$ cat config.mk
export PLATFORM = asap7
export DESIGN_NAME = instr_fetch_unit
export DESIGN_NICKNAME = d
export VERILOG_FILES = /design/src/rtl/instr_fetch_unit.sv
export SDC_FILE = /design/constraint.sdc
export NUM_CORES = 1
export LEC_CHECK = 0
export BUFFER_PORTS_ARGS = -buffer_cell BUFx2_ASAP7_75t_R
export CORE_UTILIZATION = 36
export CORNER = WC
export CTS_BUF_LIST = BUFx4_ASAP7_75t_R BUFx8_ASAP7_75t_R
export DETAILED_ROUTE_END_ITERATION = 8
export GPL_ROUTABILITY_DRIVEN = 1
export SYNTH_ARGS = -nofsm -noshare
export SYNTH_HDL_FRONTEND = slang
export SYNTH_SLANG_ARGS = --single-unit
$ cat constraint.sdc
# times in ps, capacitances in fF
create_clock -name clk -period 1692 [get_ports clk]
set_input_delay 0 -clock clk [delete_from_list [all_inputs] [get_ports clk]]
set_output_delay 0 -clock clk [all_outputs]
set_load 2 [all_outputs]
$ cat src/rtl/instr_fetch_unit.sv
// instr_fetch_unit: MIPS fetch stage. Fetches words over a req/ack port, holds the
// instruction for decode and resolves the next PC (JR > J > branch > sequential) on release.
module instr_fetch_unit #(
    parameter logic [31:0] RESET_PC = 32'h0000_0000
) (
    input  logic        clk,
    input  logic        rst_n,
    output logic        imem_req,
    output logic [31:0] imem_addr,
    input  logic        imem_ack,
    input  logic [31:0] imem_rdata,
    input  logic        stall,
    input  logic        branch_taken,
    input  logic [31:0] branch_offset,
    input  logic        jump,
    input  logic [25:0] jump_target,
    input  logic        jr,
    input  logic [31:0] jr_target,
    output logic        inst_valid,
    output logic [31:0] inst,
    output logic [15:0] inst15_0,
    output logic [31:0] pc,
    output logic [31:0] pc_plus4,
    output logic        misalign_err
);
    typedef enum logic {FETCH, VALID} state_t;
    state_t state, state_nx;
    logic [31:0] fetch_pc, next_pc, br_pc;
    logic take_ack, release_inst;

    always_ff @(posedge clk or negedge rst_n)
        if (!rst_n) state <= FETCH;
        else state <= state_nx;

    always_comb
        state_nx = (state == FETCH) ? (imem_ack ? VALID : FETCH) : (stall ? VALID : FETCH);

    always_comb begin
        imem_req = (state == FETCH);
        imem_addr = fetch_pc;
        inst_valid = (state == VALID);
    end

    assign take_ack = (state == FETCH) && imem_ack;
    assign release_inst = (state == VALID) && !stall;
    assign br_pc = pc_plus4 + (branch_offset << 2);
    assign inst15_0 = inst[15:0];

    // Redirects are only consulted when release_inst gates the fetch_pc load.
    always_comb
        next_pc = jr ? {jr_target[31:2], 2'b00} :
                  jump ? {pc_plus4[31:28], jump_target, 2'b00} :
                  branch_taken ? br_pc : pc_plus4;

    always_ff @(posedge clk or negedge rst_n)
        if (!rst_n) begin
            fetch_pc <= RESET_PC;
            inst <= '0;
            pc <= RESET_PC;
            pc_plus4 <= RESET_PC + 32'd4;
            misalign_err <= 1'b0;
        end else begin
            if (take_ack) begin
                inst <= imem_rdata;
                pc <= fetch_pc;
                pc_plus4 <= fetch_pc + 32'd4;
            end
            if (release_inst) fetch_pc <= next_pc;
            if (release_inst && jr && (jr_target[1:0] != 2'b00)) misalign_err <= 1'b1;
        end
endmodule
==> results.cfg, run 1 <==
[clock_tree]
cts_made_buffers = 17
cts_tree = built
clkLatencyLatePin_ps = 117
cts_root_buf = BUFx4
clk_pin_slew_ps = 24
clock-sinks = 128
hold_buffers = 220
postCtsSetupBuffers = 0
cts_htree_levels = 4
clockBufferDepth = 2

[die]
die-height_microns = 21.42
core_sq_um = 371.6
dieWidth_microns = 21.42
row_count = 71
initial_core_util = 0.3652
io_pins = 276
dieArea_sq_um = 458.6

[timing]
worst_slew_pin_slew_ps = 237.0
relSlewSlack = 0.2592
rsz0062_at_grt = no
fin_crit_ps = 855.1
setup_violations = 0
holdWs_ps = 5.335
layout_setup_ws_ps = 836.9
clock_skew_ps = 8.110
fmaxAchievable_mhz = 1169
finalHoldViolCount = 0
fin_crit_sh = 0.5054
slew_viol_final = 0
setup-tns-final_ps = 0

[drt]
wl_per_cell_microns = 2.273
via_per_inst = 6.805
drt.antenna.violating_nets = 0
wl_m3_microns = 2041
drc = 0
drt-pass1-iter-count = 4
drt_iter0_markers = 256
routed_wirelength_microns = 4089
routed-via-count = 12240
route.m4.wl_microns = 448
wl_m2_microns = 1462

[power_and_ir_drop]
powerDensity_mw_per_mm2 = 2166
power.total_mw = 0.3935
p_int_mw = 0.2379
peakVddDrop_mv = 0.7605
seq_power_share = 0.290
p_comb_frac = 0.554
p_sw_frac = 0.3906
p_clk_frac = 0.156
power.leakage_nw = 1833
power_switching_mw = 0.1537

[worst_setup_path]
path_class = flop to flop
end_kind = flop
cp-start-kind = flop
reg2reg_from = imem_addr[3]
cp_max_fo = 7
worstPathRequired_ps = 1796
startpoint = imem_addr[3]
cp.arrival_ps = 959

[synth]
synthFlopType = DFFASRHQNx1
yosysUniqueCellTypes = 37
syn_avg_cell_area_sq_um = 0.1276
netlist_area_sq_um = 135.7
yosys.area.top_type = DFFASRHQNx1
ys_ff_latch = 128
yosys-top-cells-area = DFFASRHQNx1, AO21x1, XNOR2x2
ys_seq_area_frac = 0.3575
synth_cells = 1064
async_flop_share = 1.000
netlist.area_leader.share = 0.3575
ys_warn_count = 1

[layout]
drive_gt1_frac = 0.4979
final_cells = 1799
antenna_cells = 0
seq_area_sq_um = 48.52
multi_input_area_sq_um = 74.94
area_delta_synth_final_pct = 33.82
nets = 1774
fillCellCount = 2063

[grt]
grt_pass1_vias = 11520
grt_first_pass_wirelength_microns = 6166
track_usage = 0.1071
grt-ovfl-total = 0
grt_max_degree = 78

[placed_design]
dp.cells = 1543
hpwl_microns = 3042
port_buffers = 273
place_congestion = 0.5624
post-place-ws_ps = 848.6

[hold_path]
hold_class = input pin to async pin

[status]
status = finished, final reports clean

[flow_run]
cap_viol_max_count = 0
## per-layer routing
layer | vias up | share of wire | GRT usage
M1 | 4597 | - | -
M2 | 6692 | 0.36 | 0.2327
M3 | 792 | 0.50 | 0.2263
M4 | 158 | 0.11 | 0.03970
M5 | 2 | 0.032 | 0.02169
M6 | 2 | 0 | 0
M7 | - | 0.00098 | 0.0008604
## critical path, cell delays in order, from the launching register on
cell	delay (ps)
DFFASRHQNx1	123
OR5x1	104
OR4x1	98
OR4x1	101
OR4x1	92
OR5x1	92
OR2x2	51
OR3x1	63
NOR2x1	23
XNOR2x2	55
AO21x2	36
## power groups by stage
| stage | combinational, mW | sequential, mW | clock [mW] |
|---|---|---|---|
| 2_1_floorplan | 0.157 | 0.112 | 0 |
| 3_3_place_gp | 0.206 | 0.115 | 0 |
| 3_5_place_dp | 0.206 | 0.116 | 0 |
| 4_1_cts | 0.218 | 0.114 | 0.0624 |
| 5_1_grt | 0.228 | 0.116 | 0.0647 |
| 6_report | 0.218 | 0.114 | 0.0614 |
## final timing paths
kind,endpoint,slack (ps),cells past startpoint
max,pc_plus4[31],837,10
min reg2reg,imem_addr[0],76,1
max in group asynchronous,pc_plus4[2],1592,5
min,pc[4],5,5
min in group clk,inst_valid,6,5
max reg2reg,pc_plus4[31],837,10
## layout make-up
class / count / area share
well taps: 142 / 0.02280
clock buffers: 19 / 0.01790
inverters: 161 / 0.03885
repair buffers: 505 / 0.2040
clock inverters: 13 / 0.005860
tie cells: 128 / 0.03083
flip-flops and latches: 128 / 0.2672
multi-input cells: 703 / 0.4126
## cells in the mapped netlist, types with 18 or more instances
library cell,instances
AO21x1,125
OAI21x1,18
OA21x2,62
BUFx2,71
INVx1,161
AND3x1,66
OA211x2,31
MAJx2,20
NAND2x1,65
XNOR2x2,67
OR3x1,27
AND2x2,76
DFFASRHQNx1,128
## sequential cells by signal (all words and copies together) (netlist names)
| signal | cells |
|---|---|
| misalign_err | 1 |
| pc_plus4 | 30 |
| inst_valid | 1 |
| imem_addr | 32 |
| pc | 32 |
| inst | 32 |
## cells by family (layout without fill, tap and decap cells)
kind of cell               count (synthesis)  after routing  share of synthesized area
AOI/OAI and AO/OA                        301            301                     0.2380
xor gates and xnor gates                  74             74                    0.08744
adders and majority gates                 21             21                    0.02084
buffers and inverters                    232            698                    0.09002
DFF                                      128            128                     0.3575
other                                      1            128                  0.0003223
and+or+nand+nor                          307            307                     0.2058
## layout by cell type (no fill, tap or decap), drive strengths merged, types with 62 or more instances in the layout
cell	n
NAND2	65
AND3	66
AND2	76
BUF	524
XNOR2	67
OA21	62
DFFASRHQN	128
AO21	126
INV	174
TIEHI	128
## per-stage QoR
stage,utilization,area [sq um]
finish,0.4887,181.6
global route,0.4887,181.6
CTS,0.4879,181.3
detailed placement,0.4329,160.9
global placement,0.4329,160.9
floorplan,-,141.3
(Power assumes the default switching activity.)
==> inputs of run 2 (changes only) <==
==> constraint.sdc (replaced) <==
# times in ps, capacitances in fF
create_clock -name clk -period 840 [get_ports clk]
set_input_delay 0 -clock clk [delete_from_list [all_inputs] [get_ports clk]]
set_output_delay 0 -clock clk [all_outputs]
set_load 2 [all_outputs]
==> run 2 against run 1 <==
Effect of this change: global-route usage up 0.12 points; sequential cell count unchanged; clock power up 100%; fmax up 12%; critical endpoint unchanged; largest power group unchanged.
==> results.cfg, run 2 (synthesized netlist as in run 1, its figures left out) <==
[status]
status = finished, final reports clean

[drt]
drt_iter0_markers = 240
drc = 0
routed_wirelength_microns = 4135
drt-pass1-iter-count = 4
drt.antenna.violating_nets = 0
routed-via-count = 12390
via_per_inst = 6.828
wl_per_cell_microns = 2.279

[worst_setup_path]
cp.arrival_ps = 873
path_class = flop to flop
worstPathRequired_ps = 946
cp_max_fo = 6
rrSetupSlack_ps = 73
cp-start-kind = flop
end_kind = flop

[timing]
slew_viol_final = 0
rsz0062_at_grt = no
setup-tns-final_ps = 0
relSlewSlack = 0.3096
clock_skew_ps = 11.15
setup_violations = 0
fin_crit_sh = 0.9129
fmaxAchievable_mhz = 1304
worst_slew_pin_slew_ps = 220.9
finalHoldViolCount = 0
holdWs_ps = 4.695
fin_crit_ps = 766.9

[layout]
antenna_cells = 0
final_common_cell = BUFx2
final_cell_mix = BUFx2, INVx1, DFFASRHQNx1, TIEHIx1, AO21x1
fillCellCount = 2017
utilization = 0.4918
drive_gt1_frac = 0.5024
nets = 1789
area_delta_synth_final_pct = 34.67

[power_and_ir_drop]
p_clk_frac = 0.157
power.leakage_nw = 1853
p_sw_frac = 0.3923
peakVddDrop_mv = 1.720
powerDensity_mw_per_mm2 = 4338
p_comb_frac = 0.552
power_switching_mw = 0.3111
p_int_mw = 0.4800
seq_power_share = 0.291

[die]
initial_core_util = 0.3652
dieWidth_microns = 21.42
die-height_microns = 21.42
io_pins = 276
row_count = 71
core_sq_um = 371.6
dieArea_sq_um = 458.6

[clock_tree]
clk_pin_slew_ps = 25
clockBufferDepth = 2
clkLatencyLatePin_ps = 120
cts_htree_levels = 4
clock-sinks = 128
cts_tree = built
cts_root_buf = BUFx4
cts_made_buffers = 17

[grt]
track_usage = 0.1084
grt_first_pass_wirelength_microns = 6231
use_m2 = 0.2372
globalRoutem3Util = 0.2263
grt-ovfl-total = 0
busiest_layer = M2
grt_max_degree = 71
grt_pass1_vias = 11520
grtUsagem4 = 0.04234

[hold_path]
hold_class = input pin to flop

[placed_design]
port_buffers = 273
place_congestion = 0.5797
hpwl_microns = 3078

[flow_run]
cap_viol_max_count = 0
[run 2: timing repair]
action                     in CTS  in global routing
hold endpoints to repair      134                  9
hold buffers                  225                  9
setup endpoints to repair       0                  0
setup buffers                   0                  0
[run 2: worst paths after layout]
kind | from | cells past startpoint | end
setup / recovery | imem_addr[3] | 10 | pc_plus4[31]
hold / removal | imem_rdata[5] | 6 | inst[5]
setup reg to reg | imem_addr[3] | 10 | pc_plus4[31]
hold reg to reg | pc[1] | 1 | imem_addr[1]
max in group asynchronous | rst_n | 6 | pc_plus4[2]
min in group asynchronous | rst_n | 6 | pc[5]
[run 2: worst max-delay path, stage by stage, from the launching register on]
cell	delay, ps
DFFASRHQNx1	121
OR5x1	86
OR4x1	69
OR4x1	72
OR4x1	86
OR5x1	92
OR2x2	51
OR3x1	60
NOR2x1	23
XNOR2x2	55
AO21x2	36
[run 2: final cells by class]
cell class              instances  area (sq um)  area share
inverters                     161         7.057     0.03861
well taps                     142         4.141     0.02265
tie cells                     128         5.599     0.03063
clock buffers                  19         3.251     0.01779
clock inverters                13         1.064    0.005823
multi-input cells             703         74.94      0.4100
repair buffers                520         38.20      0.2090
flip-flops and latches        128         48.52      0.2655
[run 2: power by group through the flow]
| stage | Clock (mW) | Sequential [mW] | Combinational [mW] |
|---|---|---|---|
| finish | 0.124 | 0.231 | 0.438 |
| global route | 0.131 | 0.234 | 0.459 |
| CTS | 0.125 | 0.231 | 0.438 |
| detailed placement | 0 | 0.234 | 0.414 |
| global placement | 0 | 0.233 | 0.414 |
| floorplan | 0 | 0.226 | 0.315 |
[run 2: layer usage]
layer  wire length (microns)  part of all wire
M3                      2038              0.49
M4                       484              0.12
M5                       134             0.032
M2                      1476              0.36
M7                         0                 0
M6                         0                 0
[run 2: per-stage QoR]
stage | instance area (sq um) | cells | power, mW | setup slack (ps)
3_3_place_gp | 161.3 | 1548 | 0.6470 | 83.89
5_1_grt | 182.8 | 1814 | 0.8238 | 55.66
4_1_cts | 182.1 | 1805 | 0.7942 | 73.89
6_report | 182.8 | 1814 | 0.7929 | 73.15
2_1_floorplan | 141.3 | 1191 | 0.5412 | 45.10
3_5_place_dp | 161.3 | 1548 | 0.6480 | 82.20
==> inputs of run 3 (changes only) <==
--- a/config.mk
+++ b/config.mk
@@ -10,7 +10,8 @@
 export CORNER = WC
 export CTS_BUF_LIST = BUFx4_ASAP7_75t_R BUFx8_ASAP7_75t_R
 export DETAILED_ROUTE_END_ITERATION = 8
-export GPL_ROUTABILITY_DRIVEN = 1
+export GPL_ROUTABILITY_DRIVEN = 0
+export PLACE_DENSITY_LB_ADDON = 0.15
 export SYNTH_ARGS = -nofsm -noshare
 export SYNTH_HDL_FRONTEND = slang
 export SYNTH_SLANG_ARGS = --single-unit
==> run 3 against run 2 <==
Effect of this change: critical path depth is the same; clock skew fell by 2.9 ps; power barely moved; cell area down 0.55%; via count down 0.16%; largest power group unchanged.
==> results.cfg, run 3 (synthesized netlist as in run 1, its figures left out) <==
[placed_design]
port_buffers = 273
dp.cells = 1551
hpwl_microns = 3152
detailed_place.area_sq_um = 161.6

[timing]
fin_crit_ps = 786.9
setup-tns-final_ps = 0
worst_slew_pin_slew_ps = 219.0
finalHoldViolCount = 0
fin_crit_sh = 0.9368
slew_viol_final = 0
fmaxAchievable_mhz = 1271
setup_violations = 0
clock_skew_ps = 8.236
rsz0062_at_grt = no
relSlewSlack = 0.3156

[layout]
final_cell_mix = BUFx2, INVx1, DFFASRHQNx1, TIEHIx1, AO21x1
final_common_cell = BUFx2
nets = 1774
final_cells = 1798
design_area_sq_um = 181.8
antenna_cells = 0
drive_gt1_frac = 0.4976
area_delta_synth_final_pct = 33.92

[drt]
routed-via-count = 12370
drc = 0
routed_wirelength_microns = 4192
wl_m2_microns = 1564
drt.antenna.violating_nets = 0
wl_m3_microns = 2011
via_per_inst = 6.878
wl_per_cell_microns = 2.331
route.m4.wl_microns = 441
drt_iter0_markers = 279
drt-pass1-iter-count = 4

[clock_tree]
cts_tree = built
cts_htree_levels = 4
clockBufferDepth = 2
clkLatencyLatePin_ps = 117
cts_root_buf = BUFx4
clk_pin_slew_ps = 24
cts_made_buffers = 17
clock-sinks = 128

[status]
status = finished, final reports clean

[die]
io_pins = 276
die-height_microns = 21.42
dieWidth_microns = 21.42
dieArea_sq_um = 458.6
core_sq_um = 371.6
row_count = 71
initial_core_util = 0.3652

[worst_setup_path]
end_kind = flop
cp.arrival_ps = 892
worstPathRequired_ps = 945
cp_max_fo = 5
path_class = flop to flop
cp-start-kind = flop

[grt]
grt_first_pass_wirelength_microns = 6301
grt_max_degree = 74
grt_pass1_vias = 11570
track_usage = 0.1100
grt-ovfl-total = 0

[flow_run]
cap_viol_max_count = 0

[power_and_ir_drop]
peakVddDrop_mv = 1.463
power.leakage_nw = 1837
powerDensity_mw_per_mm2 = 4360

[hold_path]
hold_class = input pin to async pin
[run 3: changes by cell type in the layout (fill, tap and decap cells not counted), sizes merged]
| cell | delta |
|---|---|
| BUF | -13 |
| INV | -3 |
[run 3: what timing repair did]
action,in CTS,in global routing
endpoints found under the hold margin,137,1
setup buffers,0,0
hold buffers,215,1
[run 3: metrics by stage]
| stage | setup slack [ps] | power (mW) | util | hold WS (ps) |
|---|---|---|---|---|
| after CTS | 57.76 | 0.7955 | 0.4889 | 0.4857 |
| after global routing | 41.67 | 0.8236 | 0.4891 | 0.06063 |
| after detailed placement | 66.24 | 0.6504 | 0.4350 | 30.37 |
| after floorplan | 45.10 | 0.5412 | - | -42.84 |
| after global placement | 67.60 | 0.6492 | 0.4350 | 31.98 |
| final | 53.08 | 0.7926 | 0.4891 | 0.7213 |
[run 3: worst paths after layout]
kind | endpoint | from | depth (start not counted) | slack, ps
worst min-delay path | pc_plus4[3] | rst_n | 5 | 0.7
worst max register to register | pc_plus4[31] | imem_addr[5] | 10 | 53
worst max-delay path | pc_plus4[31] | imem_addr[5] | 10 | 53
worst min register to register | imem_addr[0] | pc[0] | 1 | 76
min in group clk | imem_addr[24] | jump_target[22] | 6 | 5
max in group asynchronous | imem_addr[17] | rst_n | 6 | 748
[run 3: worst max-delay path, stage by stage (launching register included)]
cell         delay [ps]
DFFASRHQNx1         112
OR5x1               105
OR4x1                76
OR4x1                76
OR4x1                86
OR5x1                92
OR2x2                51
OR3x1                62
NOR2x1               22
XNOR2x2              55
AO21x2               36
[run 3: power breakdown]
group	switching [mW]	total [mW]	internal [mW]
combinational	0.213	0.439	0.225
sequential	0.0382	0.230	0.191
clock	0.0568	0.124	0.0667
[run 3: per-layer routing]
layer  share of wire  track usage
M2              0.37       0.2448
M3              0.48       0.2233
M4              0.11      0.04047
M5             0.042      0.02886
M6                 0            0
M7                 0            0
[run 3: area by class of cell]
class / instances / area (sq um)
well taps: 142 / 4.141
inverters: 161 / 7.057
flip-flops and latches: 128 / 48.52
repair buffers: 505 / 37.24
multi-input cells: 703 / 74.94
fillers: 2138 / 189.9
clock buffers: 21 / 3.528
tie cells: 128 / 5.599
clock inverters: 10 / 0.7436
